`config.mk`:
```
export PLATFORM = asap7
export DESIGN_NAME = muldiv_sequencer_flat
export DESIGN_NICKNAME = d
export VERILOG_FILES = /design/src/rtl/muldiv_sequencer_pkg.sv /design/src/rtl/muldiv_sequencer_if.sv /design/src/rtl/muldiv_sequencer_alu.sv /design/src/rtl/muldiv_sequencer.sv /design/src/flat_wrapper.sv
export SDC_FILE = /design/constraint.sdc
export NUM_CORES = 1
export LEC_CHECK = 0
export BUFFER_PORTS_ARGS = -buffer_cell BUFx2_ASAP7_75t_R
export CAP_MARGIN = 20
export CORE_UTILIZATION = 32
export CORNER = TC
export CTS_CLUSTER_SIZE = 20
export DETAILED_ROUTE_END_ITERATION = 12
export GPL_ROUTABILITY_DRIVEN = 0
export GPL_TIMING_DRIVEN = 0
export PLACE_DENSITY = 0.54
export SLEW_MARGIN = 20
export SYNTH_ARGS = -nofsm -noshare
export SYNTH_HDL_FRONTEND = slang
export SYNTH_SLANG_ARGS = --single-unit
export TNS_END_PERCENT = 100
```
`constraint.sdc`:
```
# times in ps, capacitances in fF
create_clock -name clk -period 710 [get_ports clk]
set_clock_uncertainty 15 [all_clocks]
set_input_delay 142 -clock clk [delete_from_list [all_inputs] [get_ports clk]]
set_output_delay 142 -clock clk [all_outputs]
set_load 10 [all_outputs]
```
`src/rtl/muldiv_sequencer_pkg.sv`:
```
// Shared encodings for muldiv_sequencer: FSM states, op fields, ALU function codes
// and a conditional-negate helper used by the optional signed path.
package muldiv_sequencer_pkg;

  localparam int MD_WIDTH = 32;

  localparam logic [1:0] ST_IDLE = 2'd0;
  localparam logic [1:0] ST_PREP = 2'd1;
  localparam logic [1:0] ST_RUN  = 2'd2;
  localparam logic [1:0] ST_FIX  = 2'd3;

  localparam logic [4:0] LAST_ITER = 5'd31;

  // op[0] selects DIV over MUL; op[1] requests a signed operation.
  localparam int OP_DIV_BIT = 0;
  localparam int OP_SGN_BIT = 1;

  typedef logic [5:0] alu_funct_t;

  localparam alu_funct_t ALU_ADDU = 6'b100001;
  localparam alu_funct_t ALU_SUBU = 6'b100011;
  localparam alu_funct_t ALU_AND  = 6'b100100;
  localparam alu_funct_t ALU_OR   = 6'b100101;
  localparam alu_funct_t ALU_XOR  = 6'b100110;
  localparam alu_funct_t ALU_SLTU = 6'b101011;

  function automatic logic [MD_WIDTH-1:0] cond_neg(input logic neg,
                                                   input logic [MD_WIDTH-1:0] v);
    return neg ? ('0 - v) : v;
  endfunction

endpackage

```
`src/rtl/muldiv_sequencer_if.sv`:
```
// Control-unit <-> muldiv_sequencer bus: start/busy/done handshake, MTHI/MTLO writes, HI/LO.
interface muldiv_sequencer_if #(
  parameter int WIDTH = muldiv_sequencer_pkg::MD_WIDTH
);

  logic             start;
  logic [1:0]       op;
  logic [WIDTH-1:0] rs_data;
  logic [WIDTH-1:0] rt_data;
  logic             wr_hi;
  logic             wr_lo;
  logic [WIDTH-1:0] wr_data;
  logic             busy;
  logic             done;
  logic             div_zero;
  logic [WIDTH-1:0] hi;
  logic [WIDTH-1:0] lo;

  modport master (
    output start, op, rs_data, rt_data, wr_hi, wr_lo, wr_data,
    input  busy, done, div_zero, hi, lo
  );

  modport slave (
    input  start, op, rs_data, rt_data, wr_hi, wr_lo, wr_data,
    output busy, done, div_zero, hi, lo
  );

endinterface

```
`src/rtl/muldiv_sequencer_alu.sv`:
```
// Private copy of the datapath ALU; the sequencer only drives ALU_ADDU and ALU_SUBU.
module muldiv_sequencer_alu
  import muldiv_sequencer_pkg::*;
#(
  parameter int WIDTH = MD_WIDTH
) (
  input  logic [WIDTH-1:0] a,
  input  logic [WIDTH-1:0] b,
  input  alu_funct_t       funct,
  output logic [WIDTH-1:0] y
);

  always_comb begin
    // NOTE: default assignment first so no funct value leaves y unassigned (no latch).
    y = '0;
    case (funct)
      ALU_ADDU: y = a + b;
      ALU_SUBU: y = a - b;
      ALU_AND:  y = a & b;
      ALU_OR:   y = a | b;
      ALU_XOR:  y = a ^ b;
      ALU_SLTU: y = {{(WIDTH-1){1'b0}}, a < b};
      default:  y = '0;
    endcase
  end

endmodule

```
`src/rtl/muldiv_sequencer.sv`:
```
// Multi-cycle MULTU/DIVU unit with architectural HI/LO (shift-add multiply, restoring divide).
// Define MULDIV_SIGNED_EN to add MULT/DIV via operand magnitudes and a result sign fixup.
module muldiv_sequencer
  import muldiv_sequencer_pkg::*;
#(
  parameter int WIDTH = MD_WIDTH
) (
  input  logic              clk,
  input  logic              reset,
  muldiv_sequencer_if.slave bus
);

  logic [1:0]       state;
  logic [4:0]       cnt;
  logic             accept;
  logic             op_div;
  alu_funct_t       funct_r;
  logic [WIDTH-1:0] rs_r;
  logic [WIDTH-1:0] rt_r;
  logic             rt_zero;

  // wh/wl hold {acc, lo_w} for MUL and {rem, quo} for DIV; opnd_b is mcand or divisor.
  logic [WIDTH-1:0] wh;
  logic [WIDTH-1:0] wl;
  logic [WIDTH-1:0] opnd_b;

  logic [WIDTH-1:0] prep_a;
  logic [WIDTH-1:0] prep_b;
  logic [WIDTH-1:0] fix_hi;
  logic [WIDTH-1:0] fix_lo;
  logic [WIDTH-1:0] rem_sh;
  logic [WIDTH-1:0] alu_a;
  logic [WIDTH-1:0] alu_y;
  logic [WIDTH-1:0] run_wh;
  logic [WIDTH-1:0] run_wl;
  logic             mul_carry;
  logic             div_take;

  logic [WIDTH-1:0] hi_r;
  logic [WIDTH-1:0] lo_r;
  logic             done_r;
  logic             div_zero_r;

  assign accept  = (state == ST_IDLE) && bus.start;
  assign rt_zero = (rt_r == '0);

  assign bus.busy     = (state != ST_IDLE);
  assign bus.done     = done_r;
  assign bus.div_zero = div_zero_r;
  assign bus.hi       = hi_r;
  assign bus.lo       = lo_r;

  assign rem_sh = {wh[WIDTH-2:0], wl[WIDTH-1]};
  assign alu_a  = op_div ? rem_sh : wh;

  muldiv_sequencer_alu #(
    .WIDTH (WIDTH)
  ) u_alu (
    .a     (alu_a),
    .b     (opnd_b),
    .funct (funct_r),
    .y     (alu_y)
  );

  // One iteration: add-then-shift-right for MUL, shift-left-then-trial-subtract for DIV.
  always_comb begin
    run_wh    = wh;
    run_wl    = wl;
    mul_carry = 1'b0;
    div_take  = 1'b0;
    if (op_div) begin
      div_take = wh[WIDTH-1] | (rem_sh >= opnd_b);
      run_wh   = div_take ? alu_y : rem_sh;
      run_wl   = {wl[WIDTH-2:0], div_take};
    end else if (wl[0]) begin
      mul_carry = (alu_y < wh);
      run_wh    = {mul_carry, alu_y[WIDTH-1:1]};
      run_wl    = {alu_y[0], wl[WIDTH-1:1]};
    end else begin
      run_wh    = {1'b0, wh[WIDTH-1:1]};
      run_wl    = {wh[0], wl[WIDTH-1:1]};
    end
  end

`ifdef MULDIV_SIGNED_EN
  logic               op_sgn;
  logic               rs_neg;
  logic               rt_neg;
  logic [2*WIDTH-1:0] prod_neg;

  assign rs_neg   = op_sgn & rs_r[WIDTH-1];
  assign rt_neg   = op_sgn & rt_r[WIDTH-1];
  assign prep_a   = cond_neg(rs_neg, rs_r);
  assign prep_b   = cond_neg(rt_neg, rt_r);
  assign prod_neg = '0 - {wh, wl};

  // Quotient takes sign(rs)^sign(rt); remainder follows the dividend.
  always_comb begin
    fix_hi = wh;
    fix_lo = wl;
    if (!op_div) begin
      if (rs_neg ^ rt_neg) begin
        {fix_hi, fix_lo} = prod_neg;
      end
    end else begin
      fix_lo = cond_neg(rs_neg ^ rt_neg, wl);
      fix_hi = cond_neg(rs_neg, wh);
    end
  end
`else
  logic unused_op_sgn;

  assign unused_op_sgn = bus.op[OP_SGN_BIT];
  assign prep_a        = rs_r;
  assign prep_b        = rt_r;
  assign fix_hi        = wh;
  assign fix_lo        = wl;
`endif

  // NOTE: working registers carry no reset; the FSM loads them in PREP before any use.
  always_ff @(posedge clk) begin
    if (accept) begin
      rs_r   <= bus.rs_data;
      rt_r   <= bus.rt_data;
      op_div <= bus.op[OP_DIV_BIT];
`ifdef MULDIV_SIGNED_EN
      op_sgn <= bus.op[OP_SGN_BIT];
`endif
    end
    case (state)
      ST_PREP: begin
        wh      <= '0;
        wl      <= op_div ? prep_a : prep_b;
        opnd_b  <= op_div ? prep_b : prep_a;
        funct_r <= op_div ? ALU_SUBU : ALU_ADDU;
      end
      ST_RUN: begin
        wh <= run_wh;
        wl <= run_wl;
      end
      default: ;
    endcase
  end

  // NOTE: non-blocking assignments so every flop in this block samples pre-edge values.
  always_ff @(posedge clk) begin
    if (reset) begin
      state      <= ST_IDLE;
      cnt        <= '0;
      done_r     <= 1'b0;
      div_zero_r <= 1'b0;
      hi_r       <= '0;
      lo_r       <= '0;
    end else begin
      done_r     <= 1'b0;
      div_zero_r <= 1'b0;
      case (state)
        ST_IDLE: begin
          // A start in the same cycle as MTHI/MTLO wins; the write is dropped.
          if (bus.start) begin
            state <= ST_PREP;
          end else begin
            if (bus.wr_hi) hi_r <= bus.wr_data;
            if (bus.wr_lo) lo_r <= bus.wr_data;
          end
        end
        ST_PREP: begin
          cnt   <= '0;
          state <= ST_RUN;
        end
        ST_RUN: begin
          cnt <= cnt + 5'd1;
          if (cnt == LAST_ITER) state <= ST_FIX;
        end
        ST_FIX: begin
          state  <= ST_IDLE;
          done_r <= 1'b1;
          if (op_div && rt_zero) begin
            hi_r       <= rs_r;
            lo_r       <= '1;
            div_zero_r <= 1'b1;
          end else begin
            hi_r <= fix_hi;
            lo_r <= fix_lo;
          end
        end
        default: state <= ST_IDLE;
      endcase
    end
  end

endmodule
```
`src/flat_wrapper.sv`:
```
// flat-port wrapper written by rule: the top's interface ports become plain ports
module muldiv_sequencer_flat import muldiv_sequencer_pkg::*;
#(
  parameter int WIDTH = MD_WIDTH
)
  (clk, reset, bus_start, bus_op, bus_rs_data, bus_rt_data, bus_wr_hi, bus_wr_lo, bus_wr_data, bus_busy, bus_done, bus_div_zero, bus_hi, bus_lo);
  muldiv_sequencer_if #(.WIDTH(WIDTH)) bus_i ();
  input  logic clk;
  input  logic reset;
  input wire logic [$bits(bus_i.start)-1:0] bus_start;
  input wire logic [$bits(bus_i.op)-1:0] bus_op;
  input wire logic [$bits(bus_i.rs_data)-1:0] bus_rs_data;
  input wire logic [$bits(bus_i.rt_data)-1:0] bus_rt_data;
  input wire logic [$bits(bus_i.wr_hi)-1:0] bus_wr_hi;
  input wire logic [$bits(bus_i.wr_lo)-1:0] bus_wr_lo;
  input wire logic [$bits(bus_i.wr_data)-1:0] bus_wr_data;
  output wire logic [$bits(bus_i.busy)-1:0] bus_busy;
  output wire logic [$bits(bus_i.done)-1:0] bus_done;
  output wire logic [$bits(bus_i.div_zero)-1:0] bus_div_zero;
  output wire logic [$bits(bus_i.hi)-1:0] bus_hi;
  output wire logic [$bits(bus_i.lo)-1:0] bus_lo;
  assign bus_i.start = bus_start;
  assign bus_i.op = bus_op;
  assign bus_i.rs_data = bus_rs_data;
  assign bus_i.rt_data = bus_rt_data;
  assign bus_i.wr_hi = bus_wr_hi;
  assign bus_i.wr_lo = bus_wr_lo;
  assign bus_i.wr_data = bus_wr_data;
  assign bus_busy = bus_i.busy;
  assign bus_done = bus_i.done;
  assign bus_div_zero = bus_i.div_zero;
  assign bus_hi = bus_i.hi;
  assign bus_lo = bus_i.lo;
  muldiv_sequencer #(.WIDTH(WIDTH)) u_core (.clk(clk), .reset(reset), .bus(bus_i));
endmodule
```
* Word-level counts from Yosys, hierarchy flattened
Cells that the tools add are included.
Operators by class: add/subtract/negate cells 3, $lt $le $gt $ge 3, equality and inequality tests 15, muxes and demuxes 26, bitwise gates (word level) 5, reductions and logical operators 11
Operators by type and width (count):
- $mux W32 | 14
- $pmux W32 S2 | 4
- $pmux W32 S6 | 1
- $lt A32 B32 Y1 | 2
- $eq A6 B6 Y1 const B | 6
- $add A32 B32 Y32 | 1
- $and A32 B32 Y32 | 1
- $ge A32 B32 Y1 | 1
- $logic_not A32 Y1 | 1
- $or A32 B32 Y32 | 1
- $sub A32 B32 Y32 | 1
- $xor A32 B32 Y32 | 1
- $pmux W5 S2 | 1
- $ne A2 B2 Y1 const B | 4
- $pmux W2 S4 | 1
- $mux W2 | 3
- $reduce_and A3 Y1 | 2
- $reduce_bool A2 Y1 | 3
- $add A5 B1 Y5 const B | 1
- $eq A5 B5 Y1 const B | 1
- $eq A2 B2 Y1 const B | 2
- $eq A2 B1 Y1 const B | 1
- $logic_and A1 B1 Y1 | 2
- $logic_not A2 Y1 | 1
- 6 further kinds | 7
Word-level totals: flip-flop bits (word level) 240, input bits 103, output and inout port bits 67, logic and storage cells 76

* Longest topological paths before layout
Gate-level depths: netlist of the first run.
depth in word-level cells 7, mapped depth 20, depth with buffers taken out 17

* By module
From an unflattened synthesis of the first run, not the netlist that was laid out.
Second synthesis, totals: cells, all modules 2605, area total of the unflattened synthesis 296.965 µm²
By module, submodules not included:
- muldiv_sequencer | instances 1, cells an instance 1796, area an instance 211.629 µm², seq. area each 68.526 µm²
- muldiv_sequencer_alu | instances 1, cells an instance 809, area an instance 85.337 µm², seq. area each 0.000 µm²

* Worst setup path before layout of the first run
OpenSTA, ideal clock, no wires.
path type flip-flop to flip-flop, start register u_core.funct_r[1], end register u_core.wh[31] (netlist: u_core.fix_hi[31]), arrival 605.7 ps, data required time 678.0 ps, setup slack 72.3 ps, cell stages (with the launch flop) 21, path buffers 3, period minus slack after synthesis 637.7 ps, cells stage by stage DFFHQNx1 > BUFx3 > INVx3 > BUFx2 > OR3x1 > NAND2x1 > FAx1 > AO31x2 > NAND3x1 > AOI211x1 > OA21x2 > OA211x2 > BUFx3 > OA21x2 > OA21x2 > XNOR2x2 > XNOR2x1 > OA211x2 > NAND2x1 > AND5x1 > AO21x2
On the way: cells in the longest elaborated chain, start to end 6, elaborated cells on any way between the ends 12, those cells by class order compare (1); eq/ne (6); mux (5)
RTL lines:
- from (decl) | line muldiv_sequencer.sv:17 | alu_funct_t funct_r;
- from (signal assigned) | line muldiv_sequencer.sv:135 | funct_r <= op_div ? ALU_SUBU : ALU_ADDU;
- $eq A6 B6 Y1 | line muldiv_sequencer_alu.sv:16 | case (funct)
- $pmux W32 S6 (*) | line muldiv_sequencer_alu.sv:16
- $lt A32 B32 Y1 | line muldiv_sequencer.sv:76 | mul_carry = (alu_y < wh);
- $mux W32 | line muldiv_sequencer.sv:75 | end else if (wl[0]) begin
- $mux W32 (*) | line muldiv_sequencer.sv:71 | if (op_div) begin
- $pmux W32 S2 (*) | line muldiv_sequencer.sv:130 | case (state)
- to (signal assigned) | line muldiv_sequencer.sv:138 | wh <= run_wh;
- to (decl) | line muldiv_sequencer.sv:23 | logic [WIDTH-1:0] wh;
Mark *: on every way between the ends. The rest lies on a longest branch, timed or not. A chain may end at the register's enable or synchronous reset.

* Worst setup path in the final report of the first run
start register u_core.opnd_b[1], end register u_core.wh[31] (netlist: u_core.fix_hi[31])
On the way: cells in the longest elaborated chain, start to end 6, elaborated cells on any way between the ends 14, those cells by class add/sub (2); order compare (3); mux (5); bitwise (4)
RTL lines:
- from (decl) | line muldiv_sequencer.sv:25 | logic [WIDTH-1:0] opnd_b;
- from (signal assigned) | line muldiv_sequencer.sv:134 | opnd_b <= op_div ? prep_b : prep_a;
- $sub A32 B32 Y32, or another cell as far along | line muldiv_sequencer_alu.sv:18 | ALU_SUBU: y = a - b;
- $pmux W32 S6 | line muldiv_sequencer_alu.sv:16
- $lt A32 B32 Y1 | line muldiv_sequencer.sv:76
- $mux W32 | line muldiv_sequencer.sv:75
- $mux W32 (*) | line muldiv_sequencer.sv:71
- $pmux W32 S2 (*) | line muldiv_sequencer.sv:130
Marked as above.

==> qor.yml, run 1 <==
floorplan:
  die_w_um: 30.85
  rows: 106
  die_h_um: 30.85
  start_util: 0.3234
  die_area_um2: 951.8
  coreArea_um2: 823.7
  boundaryPins: 170
layout:
  fin_nets: 2574
  multi_input_area_um2: 173.6
  utilization: 0.3548
  fillers: 4161
  drive_above_1_share: 0.3896
  antenna_cells: 0
  regArea_um2: 68.57
  synthToLayoutAreaGrowth_pct: 9.710
placed_design:
  dp_hpwl_um: 7190
  pre_cts_slack_ps: -10.55
  port_buffers: 167
cts:
  clockBufferDepth: 3
  clk_latency_ps: 84
  clkSinkCount: 235
  htree_levels: 1
  path_clk_slew_ps: 16
  hold_buffers: 0
  numCtsBuffers: 15
  cts_root_buffer: "BUFx8"
  cts_tree: "done"
sta:
  setup_viol: 0
  worstMarginPinSlew_ps: 100.1
  post-route-period-util: 0.9847
  maxSlewHeadroom: 0.6871
  fin_crit_ps: 699.1
  fin_ws_ps: 10.88
  fmax_mhz: 1430
  rsz0062_at_grt: "false"
  drv_slew: 0
  setup_tns_ps: 0
  finalHoldViolCount: 0
routing:
  first_pass_iters: 5
  vias: 23220
  avgViaCountPerCell: 8.482
  wirelength_um: 8929
  top_layer_used: "M6"
  m3_length_um: 4200
  wire_per_inst_um: 3.261
  remaining_drc_errors: 0
  drtIter0Drc: 597
  ant_nets: 0
  route.m4.wl_um: 878
  m2_length_um: 3658
run_status:
  status: "finished, final reports clean"
synthesis:
  netlist_area_um2: 266.4
  synth-async-reset-ratio: 0
  yosysWarnings: 1
  syn_inst: 2277
  syn-num-nets: 2381
  synth_seq_cells: 235
  synth_cell_types: 47
  synth-seq-area-share: 0.2573
  synth.avg_cell_area_um2: 0.1170
  synth-main-ff-cell: "DFFHQNx1"
power_and_ir_drop:
  p_leak_nw: 242.0
  power_mw: 3.271
  powerDensity_nw_per_um2: 11190
  ir_drop_mv: 3.715
setup_path:
  worstPathCellList: "AND4x2 -> AND4x2 -> BUFx6f -> NOR3x1 -> OR3x1 -> AND4x1 -> AND2x2 -> AO221x1 -> OA22x2 -> AO221x1 -> XNOR2x1 -> XNOR2x1 -> OA211x2 -> NAND2x1 -> AND5x1 -> AO21x2"
  end_kind: "flop"
  crit_arrival_ps: 752
  critPathMaxFanout: 10
  cpPeakStageDelay_ps: 73
  critPathSlowestCell: "DFFHQNx2"
  cp_top_family: "simple AND/OR/NAND/NOR gates"
  critPathKind: "flop to flop"
  worstRegToRegCells: 16
  cp.depth: 16
  startpoint_type: "flop"
  cp.buffers_inverters: 1
  required_ps: 763
global_route:
  grtUsageTotal: 0.1072
  grt-ovfl-total: 0
  grt_pass1_wl_um: 12580
  grt_max_degree: 21
  first_global_vias: 20010
worst_hold_path:
  holdPathStages: 1
  hold_class: "flop to flop"
job:
  maxCapViolCount: 0
-- path summary, 6_finish.rpt --
path	from	end	slack, ps
setup / recovery	u_core.opnd_b[1]	u_core.fix_hi[31]	11
hold / removal	u_core.fix_lo[12]	u_core.fix_lo[12]	47
setup reg to reg	u_core.opnd_b[1]	u_core.fix_hi[31]	11
hold reg to reg	u_core.fix_lo[12]	u_core.fix_lo[12]	47
-- metal layers --
metal	vias to the layer above	track usage
M4	192	0.02470
M6	0	0
M3	1680	0.2141
M5	6	0.01394
M1	8301	-
M2	13040	0.2664
M7	-	0
-- synthesized netlist by cell type (7+ instances only) --
master,instances,area [µm²]
AO21x1,310,27.12
INVx1,240,10.50
DFFHQNx1,235,68.53
NAND2x1,233,20.38
OA211x2,184,21.46
BUFx2,164,11.96
AND2x2,112,9.798
NOR2x1,103,9.010
OA21x2,85,8.675
XNOR2x2,71,11.39
AO22x1,59,7.742
AOI21x1,58,6.765
AND4x1,41,4.184
MAJx2,38,4.986
OR3x1,38,3.324
AND3x1,37,3.237
XOR2x2,34,5.453
OAI21x1,31,3.616
AO221x1,30,4.374
OR2x2,30,2.624
AND5x1,14,1.633
OAI22x1,14,2.041
OR4x1,14,1.429
AO32x1,11,1.283
AOI22x1,11,1.604
BUFx3,11,0.9623
NOR3x1,10,1.604
AO31x2,9,2.100
AOI211x1,9,1.575
NAND3x1,7,1.123
-- final cells by class --
class / count / share of cell area
repair buffers: 176 / 0.04435
well taps: 266 / 0.02654
clock buffers: 19 / 0.01612
plain buffers: 180 / 0.04790
multi-input cells: 1620 / 0.5941
inverters: 242 / 0.03637
flip-flops and latches: 235 / 0.2346
-- kinds of logic after synthesis --
logic type,share of synthesized area
AOI/OAI and AO/OA,0.3444
and+or+nand+nor,0.2219
buffers and inverters,0.09114
DFF,0.2573
xor gates and xnor gates,0.06585
adders and majority gates,0.01949
-- repair_timing --
item                                    4_1_cts  5_1_grt
gates resized for setup                       2       15
pin swaps                                     0        4
gates cloned                                  0        0
endpoints found under the setup margin        1        1
setup buffers                                 0        9
-- flip-flops by register name, indices dropped and copies added (netlist names) --
register,cells
u_core.bus.hi,32
u_core.cnt,5
u_core.fix_hi,32
u_core.prep_b,32
u_core.prep_a,32
u_core.bus.done,1
u_core.bus.div_zero,1
u_core.funct_r,1
u_core.state,2
u_core.bus.lo,32
u_core.op_div,1
u_core.opnd_b,32
u_core.fix_lo,32
-- cell usage in the layout, fill, tap and decap left out, types with 59 or more instances in the layout --
master,instances
OA211x2,184
BUFx2,330
DFFHQNx1,232
AND2x2,112
NOR2x1,103
AO22x1,59
OA21x2,85
XNOR2x2,71
AO21x1,310
INVx1,240
NAND2x1,233
-- report_power, final --
group / switching [mW] / internal [mW] / leakage (nW)
sequential: 0.112 / 0.555 / 53.5
clock: 0.139 / 0.137 / 7.20
combinational: 1.21 / 1.11 / 181
-- stage by stage --
step	cells	instance area [µm²]	hold slack, ps
final	2738	292.2	47.09
after global routing	2738	292.2	49.54
after CTS	2729	291.0	47.35
after detailed placement	2710	286.3	47.28
after global placement	2710	286.3	46.58
after floorplan	2277	266.4	41.04
No activity file was read; power rests on OpenSTA's default activity.
==> run 2, diff against run 1 <==
Settings changed: CORE_UTILIZATION 32 to 30, PLACE_DENSITY 0.54 to 0.52, SKIP_LAST_GASP from default to 1.
Clock period 710 ps to 840 ps, I/O delays scaled along.
==> qor.yml, run 2 (same netlist as run 1, synthesis figures left out) <==
run_status:
  status: "finished, final reports clean"  # unchanged
power_and_ir_drop:
  powerDensity_nw_per_um2: 9443  # was 11190 nW/µm²
  ir_drop_mv: 2.806  # was 3.715 mV
  pwr-share-clk: 0.085  # about the same
  power_frac_seq: 0.205  # was 0.204
  p_sw_frac: 0.4502  # was 0.4481
  p_comb_frac: 0.710  # was 0.712
  switchingPower_mw: 1.238  # was 1.466 mW
  internal-power_mw: 1.512  # was 1.805 mW
  p_leak_nw: 240.0  # was 242.0 nW
  power_mw: 2.750  # was 3.271 mW
layout:
  antenna_cells: 0  # unchanged
  fillers: 4401  # was 4161
  layout.cells.most_common: "BUFx2"  # unchanged
  fin_cells: 2738  # unchanged
  utilization: 0.3296  # was 0.3548
  drive_above_1_share: 0.3846  # was 0.3896
  fin_nets: 2565  # was 2574
  synthToLayoutAreaGrowth_pct: 9.349  # was 9.710%
  layout_common_cells: "BUFx2 (332), AO21x1 (310), INVx1 (240)"  # was BUFx2 (330), AO21x1 (310), INVx1 (240)
  regArea_um2: 68.53  # was 68.57 µm²
  final_area_um2: 291.3  # was 292.2 µm²
  multi_input_area_um2: 173.6  # about the same
sta:
  fmax_mhz: 1362  # was 1430 MHz
  worstMarginPinSlew_ps: 103.7  # was 100.1 ps
  finalHoldViolCount: 0  # unchanged
  drv_slew: 0  # unchanged
  rsz0062_at_grt: "false"  # unchanged
  fin_ws_ps: 105.9  # was 10.88 ps
  post-route-period-util: 0.8739  # was 0.9847
  whs_ps: 47.15  # was 47.09 ps
  setup_viol: 0  # unchanged
  maxSlewHeadroom: 0.6759  # was 0.6871
  setup_tns_ps: 0  # unchanged
  fin_crit_ps: 734.1  # was 699.1 ps
placed_design:
  dp_hpwl_um: 7285  # was 7190 µm
  pre_cts_slack_ps: 114.0  # was -10.55 ps
  dp.cells: 2720  # was 2710
  place_area_um2: 286.6  # was 286.3 µm²
  port_buffers: 167  # unchanged
routing:
  avgViaCountPerCell: 8.431  # was 8.482
  remaining_drc_errors: 0  # unchanged
  route.m4.wl_um: 891  # was 878 µm
  vias: 23080  # was 23220
  first_pass_iters: 4  # was 5
  wirelength_um: 9082  # was 8929 µm
  m3_length_um: 4234  # was 4200 µm
  ant_nets: 0  # unchanged
  m2_length_um: 3728  # was 3658 µm
  drtIter0Drc: 568  # was 597
  wire_per_inst_um: 3.317  # was 3.261 µm
global_route:
  grt_max_degree: 21  # unchanged
  grtUsageTotal: 0.1040  # was 0.1072
  grt_pass1_wl_um: 12730  # was 12580 µm
  grt-ovfl-total: 0  # unchanged
  first_global_vias: 20070  # was 20010
cts:
  cts_tree: "done"  # unchanged
  clockBufferDepth: 3  # unchanged
  post_cts_resized: 0  # was 2
  path_clk_slew_ps: 18  # was 16 ps
  clk_latency_ps: 87  # was 84 ps
  clkSinkCount: 235  # unchanged
  hold_buffers: 0  # unchanged
  cts_setup_buffers: 0  # unchanged
  htree_levels: 1  # unchanged
  cts_root_buffer: "BUFx8"  # unchanged
  numCtsBuffers: 15  # unchanged
setup_path:
  startpoint_type: "flop"  # unchanged
  critPathKind: "flop to flop"  # unchanged
  cp-endpoint: "u_core.fix_hi[31]"  # unchanged
  critPathMaxFanout: 10  # unchanged
  required_ps: 899  # was 763 ps
  r2r-start: "u_core.funct_r[1]"  # was u_core.opnd_b[1]
  worstRegToRegCells: 20  # was 16
  reg2reg_to: "u_core.fix_hi[31]"  # unchanged
  ff2ff_setup_slack_ps: 106  # was 11 ps
  critPathLaunch: "u_core.funct_r[1]"  # was u_core.opnd_b[1]
  crit_arrival_ps: 793  # was 752 ps
  end_kind: "flop"  # unchanged
worst_hold_path:
  hold_class: "flop to flop"  # unchanged
floorplan:
  die_w_um: 31.80  # was 30.85 µm
  die_h_um: 31.80  # was 30.85 µm
  rows: 110  # was 106
  die_area_um2: 1011  # was 951.8 µm²
  boundaryPins: 170  # unchanged
  coreArea_um2: 883.7  # was 823.7 µm²
  start_util: 0.3014  # was 0.3234
job:
  maxCapViolCount: 0  # unchanged
## run 2: changes by cell type in the layout (fill, tap and decap cells not counted), sizes merged
| cell | change |
|---|---|
| BUF | -10 |
## run 2: power groups by stage
stage                     sequential [mW]  clock (mW)  combinational, mW
after detailed placement            0.573           0               1.93
after global placement              0.573           0               1.92
after global routing                0.568       0.246               2.02
after floorplan                     0.550           0               1.67
after CTS                           0.563       0.236               1.94
final                               0.563       0.235               1.95
## run 2: critical path: stages, from the launching register on
cell and delay [ps]:
DFFHQNx1 51, BUFx3 35, INVx3 24, BUFx2 50, OR3x1 43, NAND2x1 20
FAx1 33, AO31x2 33, NAND3x1 22, AOI211x1 35, OA21x2 41, OA211x2 34
BUFx3 26, OA21x2 33, OA21x2 27, XNOR2x2 37, XNOR2x1 25, OA211x2 41
NAND2x1 15, AND5x1 43, AO21x2 22
## run 2: area by class of cell
| class | instances | share of cell area |
|---|---|---|
| Multi-Input combinational cell | 1620 | 0.5959 |
| Sequential cell | 235 | 0.2353 |
| Clock buffer | 18 | 0.01607 |
| Inverter | 242 | 0.03649 |
| Timing Repair Buffer | 167 | 0.04180 |
| Tap cell | 276 | 0.02763 |
| Buffer | 180 | 0.04685 |
## run 2: how the worst min path moves through the flow
stage,start,endpoint,slack (ps),depth (start not counted)
global placement,u_core.fix_lo[11],u_core.fix_lo[11],47,1
CTS,u_core.fix_lo[12],u_core.fix_lo[12],47,1
global route,u_core.fix_lo[12],u_core.fix_lo[12],49,1
floorplan,u_core.fix_lo[11],u_core.fix_lo[11],41,1
finish,u_core.fix_lo[12],u_core.fix_lo[12],47,1
detailed placement,u_core.fix_lo[12],u_core.fix_lo[12],47,1
## run 2: routing by layer
layer / global-route usage / share of wire
M4: 0.02596 / 0.098
M7: 0 / 0
M5: 0.01718 / 0.025
M3: 0.2056 / 0.47
M2: 0.2566 / 0.41
M6: 0 / 0
